## src/rtl/mips32_pkg.sv

```systemverilog
// Shared definitions for the MIPS32 boot-time program loader.
// Holds the halt opcode, header width and loader state encoding.
package mips32_pkg;

  localparam logic [5:0] OPC_HLT = 6'b111111;
  localparam int         HDR_W   = 16;

  typedef enum logic [2:0] {
    HDR_HI,
    HDR_LO,
    DATA,
    DONE,
    ERR
  } ld_state_t;

endpackage

```

## src/rtl/mips32_byte_packer.sv

```systemverilog
// Big-endian 8->32 assembler: the fourth accepted byte completes a word.
// o_word_valid is combinational and coincides with the edge taking that byte.
module mips32_byte_packer (
  input  logic        i_clk,
  input  logic        i_clear,
  input  logic        i_valid,
  input  logic [7:0]  i_byte,
  output logic        o_word_valid,
  output logic [31:0] o_word
);

  logic [23:0] r_shift;
  logic [1:0]  r_cnt;

  always_ff @(posedge i_clk) begin
    if (i_clear) begin
      r_shift <= '0;
      r_cnt   <= '0;
    end else if (i_valid) begin
      r_shift <= {r_shift[15:0], i_byte};
      r_cnt   <= r_cnt + 2'd1;
    end
  end

  assign o_word_valid = i_valid && (r_cnt == 2'd3);
  assign o_word       = {r_shift, i_byte};

endmodule

```

## src/rtl/mips32_prog_loader.sv

```systemverilog
// Streams a length-prefixed byte image into instruction memory from address 0,
// holding the core halted until the last word has been written.
//
// state  | meaning
// HDR_HI | waiting for header byte N[15:8]
// HDR_LO | waiting for header byte N[7:0]; decides DONE / ERR / DATA
// DATA   | assembling words and writing them at consecutive addresses
// DONE   | image complete, core released (until rst)
// ERR    | header larger than MAX_WORDS, core held (until rst)
module mips32_prog_loader #(
  parameter int ADDR_W    = 10,
  parameter int MAX_WORDS = 1024
) (
  input  logic              clk1,
  input  logic              rst,
  input  logic              in_valid,
  input  logic [7:0]        in_data,
  output logic              in_ready,
  output logic              mem_we,
  output logic [ADDR_W-1:0] mem_addr,
  output logic [31:0]       mem_wdata,
  output logic              cpu_hold,
  output logic              load_done,
  output logic              load_err,
  output logic              no_hlt,
  output logic [ADDR_W:0]   word_count
);
  import mips32_pkg::*;

  localparam logic [31:0] MAX_W = 32'(MAX_WORDS);

  ld_state_t         r_state;
  ld_state_t         w_next;
  logic [7:0]        r_hdr_hi;
  logic [HDR_W-1:0]  r_num;
  logic [ADDR_W:0]   r_word_cnt;
  logic              r_mem_we;
  logic [ADDR_W-1:0] r_mem_addr;
  logic [31:0]       r_mem_wdata;
  logic              r_no_hlt;

  logic              w_xfer;
  logic [HDR_W-1:0]  w_hdr;
  logic              w_pack_valid;
  logic              w_word_valid;
  logic [31:0]       w_word;
  logic              w_last_word;

  assign in_ready     = (r_state == HDR_HI) || (r_state == HDR_LO) || (r_state == DATA);
  assign w_xfer       = in_valid && in_ready;
  assign w_hdr        = {r_hdr_hi, in_data};
  assign w_pack_valid = w_xfer && (r_state == DATA);
  assign w_last_word  = w_word_valid && ((32'(r_word_cnt) + 32'd1) == 32'(r_num));

  mips32_byte_packer u_packer (
    .i_clk        (clk1),
    .i_clear      (rst),
    .i_valid      (w_pack_valid),
    .i_byte       (in_data),
    .o_word_valid (w_word_valid),
    .o_word       (w_word)
  );

  always_ff @(posedge clk1) begin
    if (rst) r_state <= HDR_HI;
    else     r_state <= w_next;
  end

  always_comb begin
    w_next = r_state;
    case (r_state)
      HDR_HI: if (w_xfer) w_next = HDR_LO;
      HDR_LO: begin
        if (w_xfer) begin
          if (w_hdr == '0)              w_next = DONE;
          else if (32'(w_hdr) > MAX_W) w_next = ERR;
          else                          w_next = DATA;
        end
      end
      DATA:    if (w_last_word) w_next = DONE;
      default: w_next = r_state;
    endcase
  end

  always_ff @(posedge clk1) begin
    if (rst) begin
      r_hdr_hi    <= '0;
      r_num       <= '0;
      r_word_cnt  <= '0;
      r_mem_we    <= 1'b0;
      r_mem_addr  <= '0;
      r_mem_wdata <= '0;
      r_no_hlt    <= 1'b0;
    end else begin
      r_mem_we <= w_word_valid;
      if (w_xfer && (r_state == HDR_HI)) r_hdr_hi <= in_data;
      if (w_xfer && (r_state == HDR_LO)) r_num    <= w_hdr;
      // Address is the pre-increment count, so the first word lands at 0.
      if (w_word_valid) begin
        r_mem_addr  <= r_word_cnt[ADDR_W-1:0];
        r_mem_wdata <= w_word;
        r_word_cnt  <= r_word_cnt + {{ADDR_W{1'b0}}, 1'b1};
      end
      if (w_last_word) r_no_hlt <= (w_word[31:26] != OPC_HLT);
    end
  end

  assign mem_we     = r_mem_we;
  assign mem_addr   = r_mem_addr;
  assign mem_wdata  = r_mem_wdata;
  assign word_count = r_word_cnt;
  assign no_hlt     = r_no_hlt;
  assign load_done  = (r_state == DONE);
  assign load_err   = (r_state == ERR);
  assign cpu_hold   = (r_state != DONE);

endmodule

```

## config.mk

```make
export PLATFORM = asap7
export DESIGN_NAME = mips32_prog_loader
export DESIGN_NICKNAME = d
export VERILOG_FILES = /design/src/rtl/mips32_pkg.sv /design/src/rtl/mips32_byte_packer.sv /design/src/rtl/mips32_prog_loader.sv
export SDC_FILE = /design/constraint.sdc
export NUM_CORES = 1
export LEC_CHECK = 0
export BUFFER_PORTS_ARGS = -buffer_cell BUFx2_ASAP7_75t_R
export CAP_MARGIN = 20
export CORE_MARGIN = 0.5
export CORE_UTILIZATION = 35
export CORNER = TC
export DETAILED_ROUTE_END_ITERATION = 7
export GPL_ROUTABILITY_DRIVEN = 0
export PLACE_DENSITY = 0.67
export SLEW_MARGIN = 25
export SYNTH_ARGS = -nofsm -noshare
export SYNTH_HDL_FRONTEND = slang
export SYNTH_SLANG_ARGS = --single-unit
```

## constraint.sdc

```tcl
# times in ps, capacitances in fF
create_clock -name clk1 -period 400 [get_ports clk1]
set_input_delay 20 -clock clk1 [delete_from_list [all_inputs] [get_ports clk1]]
set_output_delay 20 -clock clk1 [all_outputs]
set_load 10 [all_outputs]
```

# [After elaboration in Yosys (flattened, before gate mapping)]
# Index checks and enable logic that the tools add are counted.
[op_classes] n_addsub=3 order_cmp=1 n_eq_ne=11 n_mux=6 n_reduce_logical=12
[ops] operator="== test 12 x 16 -> 1 bit" count=1
[ops] operator="> comparator 16 x 11 -> 1 bit, second input constant" count=1
[ops] operator="zero test 16 bit" count=1
[ops] operator="2-to-1 mux 3 bit" count=5
[ops] operator="adder 11 x 1 -> 12 bit, second input constant" count=1
[ops] operator="adder 11 x 1 -> 11 bit, second input constant" count=1
[ops] operator="case mux 3 bit (3 select lines)" count=1
[ops] operator="== test 3 x 2 -> 1 bit, second input constant" count=2
[ops] operator="logical AND 1 bit" count=6
[ops] operator="inequality test 2 bit, second input constant" count=3
[ops] operator="inequality test 6 bit, second input constant" count=1
[ops] operator="AND reduction 4 bit" count=1
[ops] operator="== test 3 x 1 -> 1 bit, second input constant" count=1
[ops] operator="== test 3 bit, second input constant" count=1
[ops] operator="zero test 3 bit" count=1
[ops] operator="inequality test 3 x 2 -> 1 bit, second input constant" count=1
[ops] operator="nonzero test 3 bit" count=1
[ops] operator="adder 2 x 1 -> 2 bit, second input constant" count=1
[ops] operator="== test 2 bit, second input constant" count=1
[ops] operator="logical OR 1 bit" count=2
[word_totals] ff_bits=108 in_bits=11 word_cells=43

# [Longest topological paths before layout]
# Gate-level depths: netlist of the first run.
[logic_depth] depth_word=9 ltp_mapped=10 depth_no_buf=7

# [Hierarchy]
# From an unflattened synthesis of the first run, not the netlist that was laid out.
[hier_totals] hier_cells=555 hier_area_um2=71.996
[modules_own_cells] mod="mips32_prog_loader" instances=1 cells_each=424 area_per_inst_um2=55.200 seq_area_each_um2=23.911
[modules_own_cells] mod="mips32_byte_packer" instances=1 cells_each=131 area_per_inst_um2=16.796 seq_area_each_um2=7.582

# [Least setup slack after synthesis of the first run]
# OpenSTA, ideal clock, no wires.
[synth_path] path_kind="reg-to-reg" from="register r_word_cnt[0] (netlist: word_count[0])" to="register r_no_hlt (netlist: no_hlt)" setup_time_ps=5.1 t_arrival_ps=327.8 required_time_ps=394.9 setup_slack_ps=67.1 path_stages_with_launch=11 cell_sequence="DFFHQNx1 -> BUFx6f -> OR4x1 -> BUFx6f -> BUFx12f -> OR5x1 -> OAI21x1 -> NOR2x1 -> OR4x1 -> OR4x1 -> AND3x2"
[synth_between] elab_chain_cells=3
[synth_lines] element="from (decl)" line="mips32_prog_loader.sv:36" rtl="logic [ADDR_W:0] r_word_cnt;"
[synth_lines] element="from (signal assigned)" line="mips32_prog_loader.sv:102" rtl="r_word_cnt <= r_word_cnt + {{ADDR_W{1'b0}}, 1'b1};"
[synth_lines] element="adder 11 x 1 -> 12 bit" line="mips32_prog_loader.sv:53" rtl="assign w_last_word = w_word_valid && ((32'(r_word_cnt) + 32'd1) == 32'(r_num));"
[synth_lines] element="== test 12 x 16 -> 1 bit" line="mips32_prog_loader.sv:53"
[synth_lines] element="logical AND 1 bit" line="mips32_prog_loader.sv:53"
[synth_lines] element="to (signal assigned)" line="mips32_prog_loader.sv:104" rtl="if (w_last_word) r_no_hlt <= (w_word[31:26] != OPC_HLT);"
[synth_lines] element="to (decl)" line="mips32_prog_loader.sv:40" rtl="logic r_no_hlt;"
# Every way passes these cells.
# A chain may end at the register's enable or synchronous reset.

# [Final worst setup path of the first run]
[layout_path] from="register r_word_cnt[1] (netlist: word_count[1])" to="register r_no_hlt (netlist: no_hlt)"
# The elaborated chain is that of the path after synthesis.

==> results of run 1 <==
## per-layer routing
layer	global-route usage (%)	wire, µm	vias up
M7	0	0	-
M6	0	0	0
M5	1.92	25	0
M4	2.40	126	33
M3	13.1	597	239
M2	18.0	564	2553
M1	-	-	1895
## path summary, 6_finish.rpt
| check | startpoint | end | slack (ps) | cells past startpoint |
|---|---|---|---|---|
| hold reg to reg | no_hlt | no_hlt | 71 | 2 |
| hold / removal | in_data[1] | u_packer.r_shift[1] | 5 | 3 |
| setup / recovery | word_count[1] | no_hlt | 38 | 7 |
| setup reg to reg | word_count[1] | no_hlt | 38 | 7 |
## cell usage in the layout (no fill, tap or decap), types with 3 or more instances in the layout
master	netlist	final
NOR2x1	7	7
XOR2x2	4	4
OAI21x1	6	6
NAND2x1	82	82
INVx1	82	81
OR3x1	13	13
BUFx3	0	8
BUFx2	35	82
XNOR2x2	10	10
AND4x1	4	4
OA211x2	91	91
AND2x2	5	5
OR2x2	13	13
DFFHQNx1	108	108
BUFx4	0	9
OR4x1	14	14
OR5x1	3	3
OA21x2	5	5
AO21x1	19	19
AND3x1	11	11
## kinds of logic (layout without fill, tap and decap cells)
kind of cell / after synthesis / count (layout)
buf+inv: 121 / 190
simple gates: 158 / 158
xor+xnor: 15 / 15
flops: 108 / 108
compound gates: 126 / 126
## registers in the layout, indices dropped and copies added (netlist names)
register	cells
r_hdr_hi	8
r_num	16
r_state	3
u_packer.r_cnt	2
mem_we	1
mem_addr	10
no_hlt	1
mem_wdata	32
word_count	11
u_packer.r_shift	24
## final cells by class
type                       count  area, µm²
tap                          104       3.03
fill                         961        118
multi-input combinational    299       31.1
inverter                      82       3.60
clock inverter                 4      0.816
timing repair buffer          92       6.97
clock buffer                  12       1.68
sequential                   108       31.5
## stage by stage
| step | total power (µW) | utilization [%] |
|---|---|---|
| detailed placement | 419 | 38.2 |
| floorplan | 409 | - |
| global placement | 418 | 38.2 |
| finish | 606 | 39.9 |
| global route | 623 | 39.9 |
| CTS | 609 | 39.9 |
## worst register-to-register path, stage delays in order (launching register included)
cell,delay (ps)
DFFHQNx1,76
OR4x1,74
OR3x1,50
AO21x1,26
AO221x1,28
OR4x1,46
OR4x1,42
AND3x2,19
## where the power goes
| group | switching (µW) | leakage (µW) | internal, µW |
|---|---|---|---|
| logic | 33.9 | 0.0505 | 31.0 |
| clock network | 112 | 0.00272 | 87.0 |
| registers | 9.25 | 0.0238 | 333 |
==> run_results.csv, run 1 <==
group,metric,value,unit
run_status,outcome,"finished, final reports clean",
hold_path,min_path_type,"in2reg",
route,avgRoutedWirePerCell,1.87,µm
floorplan,num_io_pins,70,
route,wirelength,1310,µm
yosys,synth-simple-area-share,20.8,%
placement,dp.cells,672,
yosys,synthesis.instances,528,
floorplan,rows,52,
yosys,synth_most_common_cell,"DFFHQNx1",
cts,cts_max_path_buffers,2,
job,max-cap-violations,0,
floorplan,dieArea,228,µm²
cts,cts_setup_buffers,0,
yosys,synthArstFlopShare,0,%
worst_setup_path,cp_cell_sequence,"OR4x1 > OR3x1 > AO21x1 > AO221x1 > OR4x1 > OR4x1 > AND3x2",
cts,clk_pin_slew_worst_paths,33,ps
final_layout,final_cells,701,
pwr,powerDensity,7700,nW/µm²
placement,post-dp-hpwl,920,µm
yosys,synth_cell_types,28,
timing,final.setup.tns,0,ps
worst_setup_path,timing.critical_path.mode_cell,"OR4x1",
worst_setup_path,path_class,"reg2reg",
yosys,synth_compound_area_share,20.5,%
worst_setup_path,crit_family,"simple AND/OR/NAND/NOR gates",
route,drt_drc_violations_left,0,
cts,clk_latency,69,ps
final_layout,drive_gt1_share,39.9,%
placement,pre_cts_ws,46.0,ps
yosys,synth_top_area_share,45.3,%
grt,gr-total-overflow,0,
final_layout,nNetsFinal,603,
floorplan,die_w,15.1,µm
timing,period_share,90.4,%
grt,grt_pass1_wl,2110,µm
cts,clockRootBuffer,"BUFx4",
yosys,synth_seq_area_share,45.3,%
yosys,synth_common_cells,"DFFHQNx1 (108), OA211x2 (91), INVx1 (82), NAND2x1 (82), BUFx2 (35)",
timing,worstMarginPinSlew,132,ps
timing,hold_ws,4.63,ps
worst_setup_path,cp.required,468,ps
worst_setup_path,cpPeakStageDelay,76,ps
timing,worst_clock_skew,4.93,ps
worst_setup_path,path_buf_inv,0,
placement,dpl_cell_area,75.3,µm²
placement,portBuffers,69,
yosys,yosysWarningCount,1,
cts,cts_max_level,3,
timing,fin_crit,362,ps
timing,setup_violations,0,
timing,hold_viol,0,
yosys,syn_nets,539,
yosys,synth_seq_cells,108,
timing,relSlewSlack,58.7,%
yosys,synth-xor-area-share,3.48,%
yosys,synth.largest_area_cell,"DFFHQNx1",
cts,cts_resized,0,
route,vias,4720,
worst_setup_path,cp-start-kind,"flip-flop",
route,drt-initial-drc-count,189,
route,drtAntennaViolNets,0,
worst_setup_path,arrival,429,ps
cts,cts_tree,"done",
final_layout,finalInstanceArea,78.7,µm²
yosys,synthAdderAreaFrac,0,%
final_layout,syn_to_final_growth,13.3,%
grt,grt_pass1_vias,4300,
grt,track_usage,7.22,%
yosys,synthTopCellsByArea,"DFFHQNx1 (45%), OA211x2 (15%), NAND2x1 (10%), INVx1 (5.2%), BUFx2 (3.7%)",
pwr,ir_drop,0.00207,V
timing,rsz0062_at_grt,"no",
pwr,p_leak,0.0769,µW
final_layout,diodes,0,
timing,finalMaxSlewViolations,0,
cts,numCtsBuffers,9,
worst_setup_path,critPathCaptureType,"flip-flop",
yosys,postSynthAreaPerCell,0.132,µm²
timing,finalWorstSetupSlack,38.4,ps
floorplan,die_y,15.1,µm
route,dr.pass1.iters,4,
cts,cts_hold_buf,13,
route,drt-vias-per-instance,6.73,
yosys,synth_area,69.5,µm²
yosys,synth_comb_area_leader,"simple AND/OR/NAND/NOR gates",
yosys,synth_flop_cell,"DFFHQNx1",
floorplan,initial_core_util,35.2,%
floorplan,coreArea,197,µm²
cts,clkSinkCount,108,
worst_setup_path,cp_max_fo,9,
timing,fmax,2.77,GHz
grt,grt_max_degree,61,
worst_setup_path,cp_slowest_cell,"DFFHQNx1",
Note: power is estimated with default switching activity, not from simulation.
==> run 2: changes to the inputs <==
Settings changed: CELL_PAD_IN_SITES_DETAIL_PLACEMENT set to 0, CELL_PAD_IN_SITES_GLOBAL_PLACEMENT set to 1, CORE_ASPECT_RATIO set to 0.5, PLACE_DENSITY 0.67 to 0.77.
==> run_results.csv, run 2 (synthesis gave the netlist of run 1 again) <==
group,metric,value,unit
grt,grt_max_degree,57,
timing,relSlewSlack,48.8,%
final_layout,most-common-layout-cells,"DFFHQNx1 (108), OA211x2 (91), NAND2x1 (82)",
floorplan,num_io_pins,70,
pwr,finalPower,632,µW
timing,fmax,2.69,GHz
pwr,clock_power_share,35.7,%
timing,period_share,92.9,%
cts,cts_max_level,3,
floorplan,rows,36,
floorplan,die_w,20.9,µm
final_layout,largest_register_ff_count,32,
pwr,p_leak,0.0774,µW
route,drt-vias-per-instance,7.07,
route,vias,4716,
timing,worst_clock_skew,4.88,ps
cts,clockRootBuffer,"BUFx4",
cts,clkSinkCount,108,
cts,cts_max_path_buffers,2,
pwr,swShare,24.0,%
grt,gr-total-overflow,0,
timing,worstMarginPinSlew,164,ps
grt,track_usage,7.04,%
timing,hold_viol,0,
timing,finalWorstSetupSlack,28.5,ps
final_layout,final_cells,667,
run_status,outcome,"finished, final reports clean",
route,wirelength,1300,µm
timing,final.setup.tns,0,ps
final_layout,utilization,40.2,%
timing,finalMaxSlewViolations,0,
grt,grt_pass1_wl,2050,µm
placement,portBuffers,69,
worst_setup_path,worst-r2r-setup-slack,28,ps
pwr,pwr-share-comb,10.3,%
route,avgRoutedWirePerCell,1.95,µm
worst_setup_path,critPathCaptureType,"flip-flop",
worst_setup_path,arrival,443,ps
final_layout,drive_gt1_share,39.7,%
final_layout,nFillCells,938,
final_layout,layout_commonest_cell,"DFFHQNx1",
worst_setup_path,cp.required,471,ps
pwr,powerDensity,8140,nW/µm²
route,drtAntennaViolNets,0,
placement,pre_cts_ws,35.1,ps
final_layout,nNetsFinal,601,
hold_path,min_path_type,"in2reg",
cts,clk_pin_slew_worst_paths,32,ps
timing,setup_violations,0,
final_layout,syn_to_final_growth,11.7,%
floorplan,coreArea,193,µm²
pwr,ir_drop,0.00232,V
timing,fin_crit,372,ps
pwr,p_int,480,µW
final_layout,diodes,0,
pwr,switching_power,151,µW
route,drt-initial-drc-count,165,
worst_setup_path,cp-start-kind,"flip-flop",
worst_setup_path,path_class,"reg2reg",
cts,cts_tree,"done",
cts,clk_latency,68,ps
pwr,pwr-share-seq,54.1,%
cts,numCtsBuffers,9,
worst_setup_path,cp_max_fo,11,
route,dr.pass1.iters,3,
floorplan,dieArea,229,µm²
placement,post-dp-hpwl,887,µm
route,drt_drc_violations_left,0,
floorplan,die_y,11.0,µm
floorplan,initial_core_util,36.0,%
grt,grt_pass1_vias,4237,
placement,dp.cells,640,
timing,rsz0062_at_grt,"no",
job,max-cap-violations,0,
[run 2: changes by cell type in the layout (fill, tap and decap cells not counted)]
cell	before	now
CKINVDCx5p33	2	0
BUFx2	82	81
BUFx10	1	2
INVx5	1	0
BUFx24	1	2
BUFx4f	1	0
INVx6	0	1
[run 2: cell type report]
| type | instances | area [µm²] | area share [%] |
|---|---|---|---|
| repair buffers | 90 | 6.82 | 8.79 |
| flip-flops and latches | 108 | 31.5 | 40.6 |
| well taps | 72 | 2.10 | 2.71 |
| inverters | 82 | 3.60 | 4.64 |
| clock inverters | 2 | 0.190 | 0.244 |
| multi-input cells | 299 | 31.1 | 40.1 |
| clock buffers | 14 | 2.27 | 2.93 |
[run 2: repair_timing]
action,in CTS,in global routing
endpoints found under the hold margin,29,0
gates resized for setup,0,0
setup buffers,0,0
hold buffers,11,0
[run 2: worst max-delay path: stages, from the launching register on]
cell	delay (ps)
DFFHQNx1	70
OR4x1	78
BUFx3	42
OR3x1	31
AO21x1	21
AND3x1	16
OR4x1	51
OR4x1	42
AND3x2	19
[run 2: final timing paths]
check / from / end / cells after the start
setup / recovery: word_count[2] / no_hlt / 8
hold / removal: rst / r_state[2] / 4
setup reg to reg: word_count[2] / no_hlt / 8
hold reg to reg: r_state[2] / r_state[2] / 1
[run 2: metal layers]
metal / global-route usage (%) / wire length [µm] / vias up
M7: 0 / 0 / -
M6: 0 / 0 / 0
M5: 2.49 / 51 / 0
M4: 2.33 / 86 / 76
M3: 12.4 / 580 / 207
M2: 17.5 / 586 / 2543
M1: - / - / 1890
[run 2: stage by stage]
| step | instance area (µm²) | hold slack, ps |
|---|---|---|
| detailed placement | 74.3 | 49.1 |
| CTS | 77.6 | 2.90 |
| global placement | 74.3 | 49.0 |
| global route | 77.6 | 1.49 |
| floorplan | 69.5 | 14.7 |
| finish | 77.6 | 4.32 |
[run 2: power groups by stage]
stage / combinational, µW / clock [µW] / sequential, µW
floorplan: 54.1 / 0 / 355
global placement: 62.3 / 0 / 356
detailed placement: 62.5 / 0 / 356
CTS: 64.7 / 228 / 342
global route: 67.8 / 236 / 342
finish: 64.8 / 225 / 342
==> run 3: changes to the inputs <==
Clock period 400 ps to 457 ps, I/O delays scaled along.
==> run_results.csv, run 3 (synthesis gave the netlist of run 1 again) <==
group,metric,value,unit
run_status,outcome,"finished, final reports clean",
hold_path,hp-start,"in_data[3]",
placement,dpl_cell_area,74.2,µm²
floorplan,dieArea,229,µm²
timing,rsz0062_at_grt,"no",
worst_setup_path,cpPeakStageDelay,91,ps
timing,worstMarginPinSlew,166,ps
route,drt_drc_violations_left,0,
floorplan,coreArea,193,µm²
pwr,p_leak,0.0769,µW
final_layout,diodes,0,
grt,track_usage,6.92,%
pwr,p_int,405,µW
worst_setup_path,crit_cells,7,
worst_setup_path,cp.required,523,ps
pwr,ir_drop,0.00293,V
cts,clk_pin_slew_worst_paths,34,ps
worst_setup_path,arrival,454,ps
pwr,switching_power,140,µW
cts,cts_tree,"done",
final_layout,nNetsFinal,601,
floorplan,rows,36,
worst_setup_path,r2r-start,"word_count[1]",
floorplan,die_w,20.9,µm
cts,cts_max_level,3,
final_layout,finalInstanceArea,77.8,µm²
pwr,pwr-share-comb,10.4,%
final_layout,nFillCells,962,
grt,grt_max_degree,56,
grt,gr-total-overflow,0,
placement,portBuffers,69,
cts,cts_max_path_buffers,2,
route,drt-initial-drc-count,138,
floorplan,num_io_pins,70,
pwr,pwr-share-seq,54.9,%
final_layout,largest_register_ff_count,32,
final_layout,most-common-layout-cells,"DFFHQNx1 (108), OA211x2 (91), NAND2x1 (82)",
placement,post-dp-hpwl,891,µm
worst_setup_path,critPathLaunch,"word_count[1]",
pwr,powerDensity,7000,nW/µm²
worst_setup_path,cp_max_fo,15,
timing,period_share,84.9,%
route,avgRoutedWirePerCell,1.94,µm
timing,setup_violations,0,
worst_setup_path,path_class,"reg2reg",
final_layout,syn_to_final_growth,12.0,%
timing,final.setup.tns,0,ps
worst_setup_path,worstReg2RegEnd,"no_hlt",
pwr,swShare,25.6,%
final_layout,layout_commonest_cell,"DFFHQNx1",
timing,finalMaxSlewViolations,0,
timing,fin_crit,388,ps
worst_setup_path,critPathCaptureType,"flip-flop",
timing,worst_clock_skew,5.94,ps
grt,grt_pass1_wl,2040,µm
timing,hold_viol,0,
route,drtAntennaViolNets,0,
route,dr.pass1.iters,4,
route,drt-vias-per-instance,7.15,
pwr,finalPower,545,µW
timing,finalWorstSetupSlack,68.8,ps
route,vias,4770,
worst_setup_path,worst-r2r-setup-slack,69,ps
worst_setup_path,cp-start-kind,"flip-flop",
route,wirelength,1290,µm
floorplan,die_y,11.0,µm
cts,clkSinkCount,108,
worst_setup_path,crit_path_end,"no_hlt",
worst_setup_path,worstRegToRegCells,7,
final_layout,drive_gt1_share,39.7,%
cts,cts_hold_buf,11,
cts,clk_latency,69,ps
cts,numCtsBuffers,9,
cts,cts_resized,0,
worst_setup_path,crit_family,"simple AND/OR/NAND/NOR gates",
worst_setup_path,cp_cell_sequence,"OR4x1 > XNOR2x1 > OR4x1 > AO221x1 > OR4x1 > OR4x1 > AND3x2",
worst_setup_path,cp_slowest_cell,"OR4x1",
cts,cts_setup_buffers,0,
hold_path,min_path_type,"in2reg",
job,max-cap-violations,0,
worst_setup_path,path_buf_inv,0,
grt,grt_pass1_vias,4256,
pwr,clock_power_share,34.7,%
worst_setup_path,timing.critical_path.mode_cell,"OR4x1",
cts,clockRootBuffer,"BUFx4",
timing,relSlewSlack,48.1,%
floorplan,initial_core_util,36.0,%
timing,fmax,2.58,GHz
placement,pre_cts_ws,76.7,ps
-- run 3: how the worst min path moves through the flow --
stage                        endpoint  slack [ps]  cells past startpoint
after floorplan            r_state[2]          18                      1
after global placement     r_state[2]          52                      2
after detailed placement   r_state[2]          52                      2
after CTS                  r_state[1]         0.6                      3
after global routing      r_hdr_hi[0]           4                      3
final                     r_hdr_hi[3]           6                      3
-- run 3: layout make-up --
class                           instances  area (µm²)  share of cell area (%)
Tap cell                               72        2.10                    2.70
Sequential cell                       108        31.5                    40.5
Clock buffer                           11        1.79                    2.30
Multi-Input combinational cell        299        31.1                    40.0
Timing Repair Buffer                   90        6.75                    8.67
Clock inverter                          5       0.962                    1.24
Inverter                               82        3.60                    4.63
-- run 3: metal layers --
metal / up-vias / GRT usage [%] / routed length (µm)
M7: - / 0 / 0
M6: 0 / 0 / 0
M5: 0 / 1.84 / 39
M4: 64 / 2.11 / 87
M3: 219 / 12.6 / 592
M2: 2597 / 17.4 / 575
M1: 1890 / - / -
-- run 3: power groups by stage --
| stage | clock [µW] | sequential (µW) | combinational, µW |
|---|---|---|---|
| floorplan | 0 | 311 | 47.4 |
| finish | 189 | 299 | 56.9 |
| CTS | 192 | 299 | 56.8 |
| global route | 198 | 300 | 59.8 |
| detailed placement | 0 | 312 | 54.9 |
| global placement | 0 | 312 | 54.6 |
-- run 3: metrics by stage --
step                hold slack, ps  utilization, %  std cells
floorplan                     17.6               -        528
detailed placement            52.1            38.4        639
finish                        6.46            40.3        667
global placement              51.6            38.4        639
global route                  3.87            40.3        667
CTS                          0.615            40.3        666
-- run 3: worst min-delay path, cell delays in order --
cell and delay, ps:
BUFx2 15, BUFx2 23, OA211x2 32
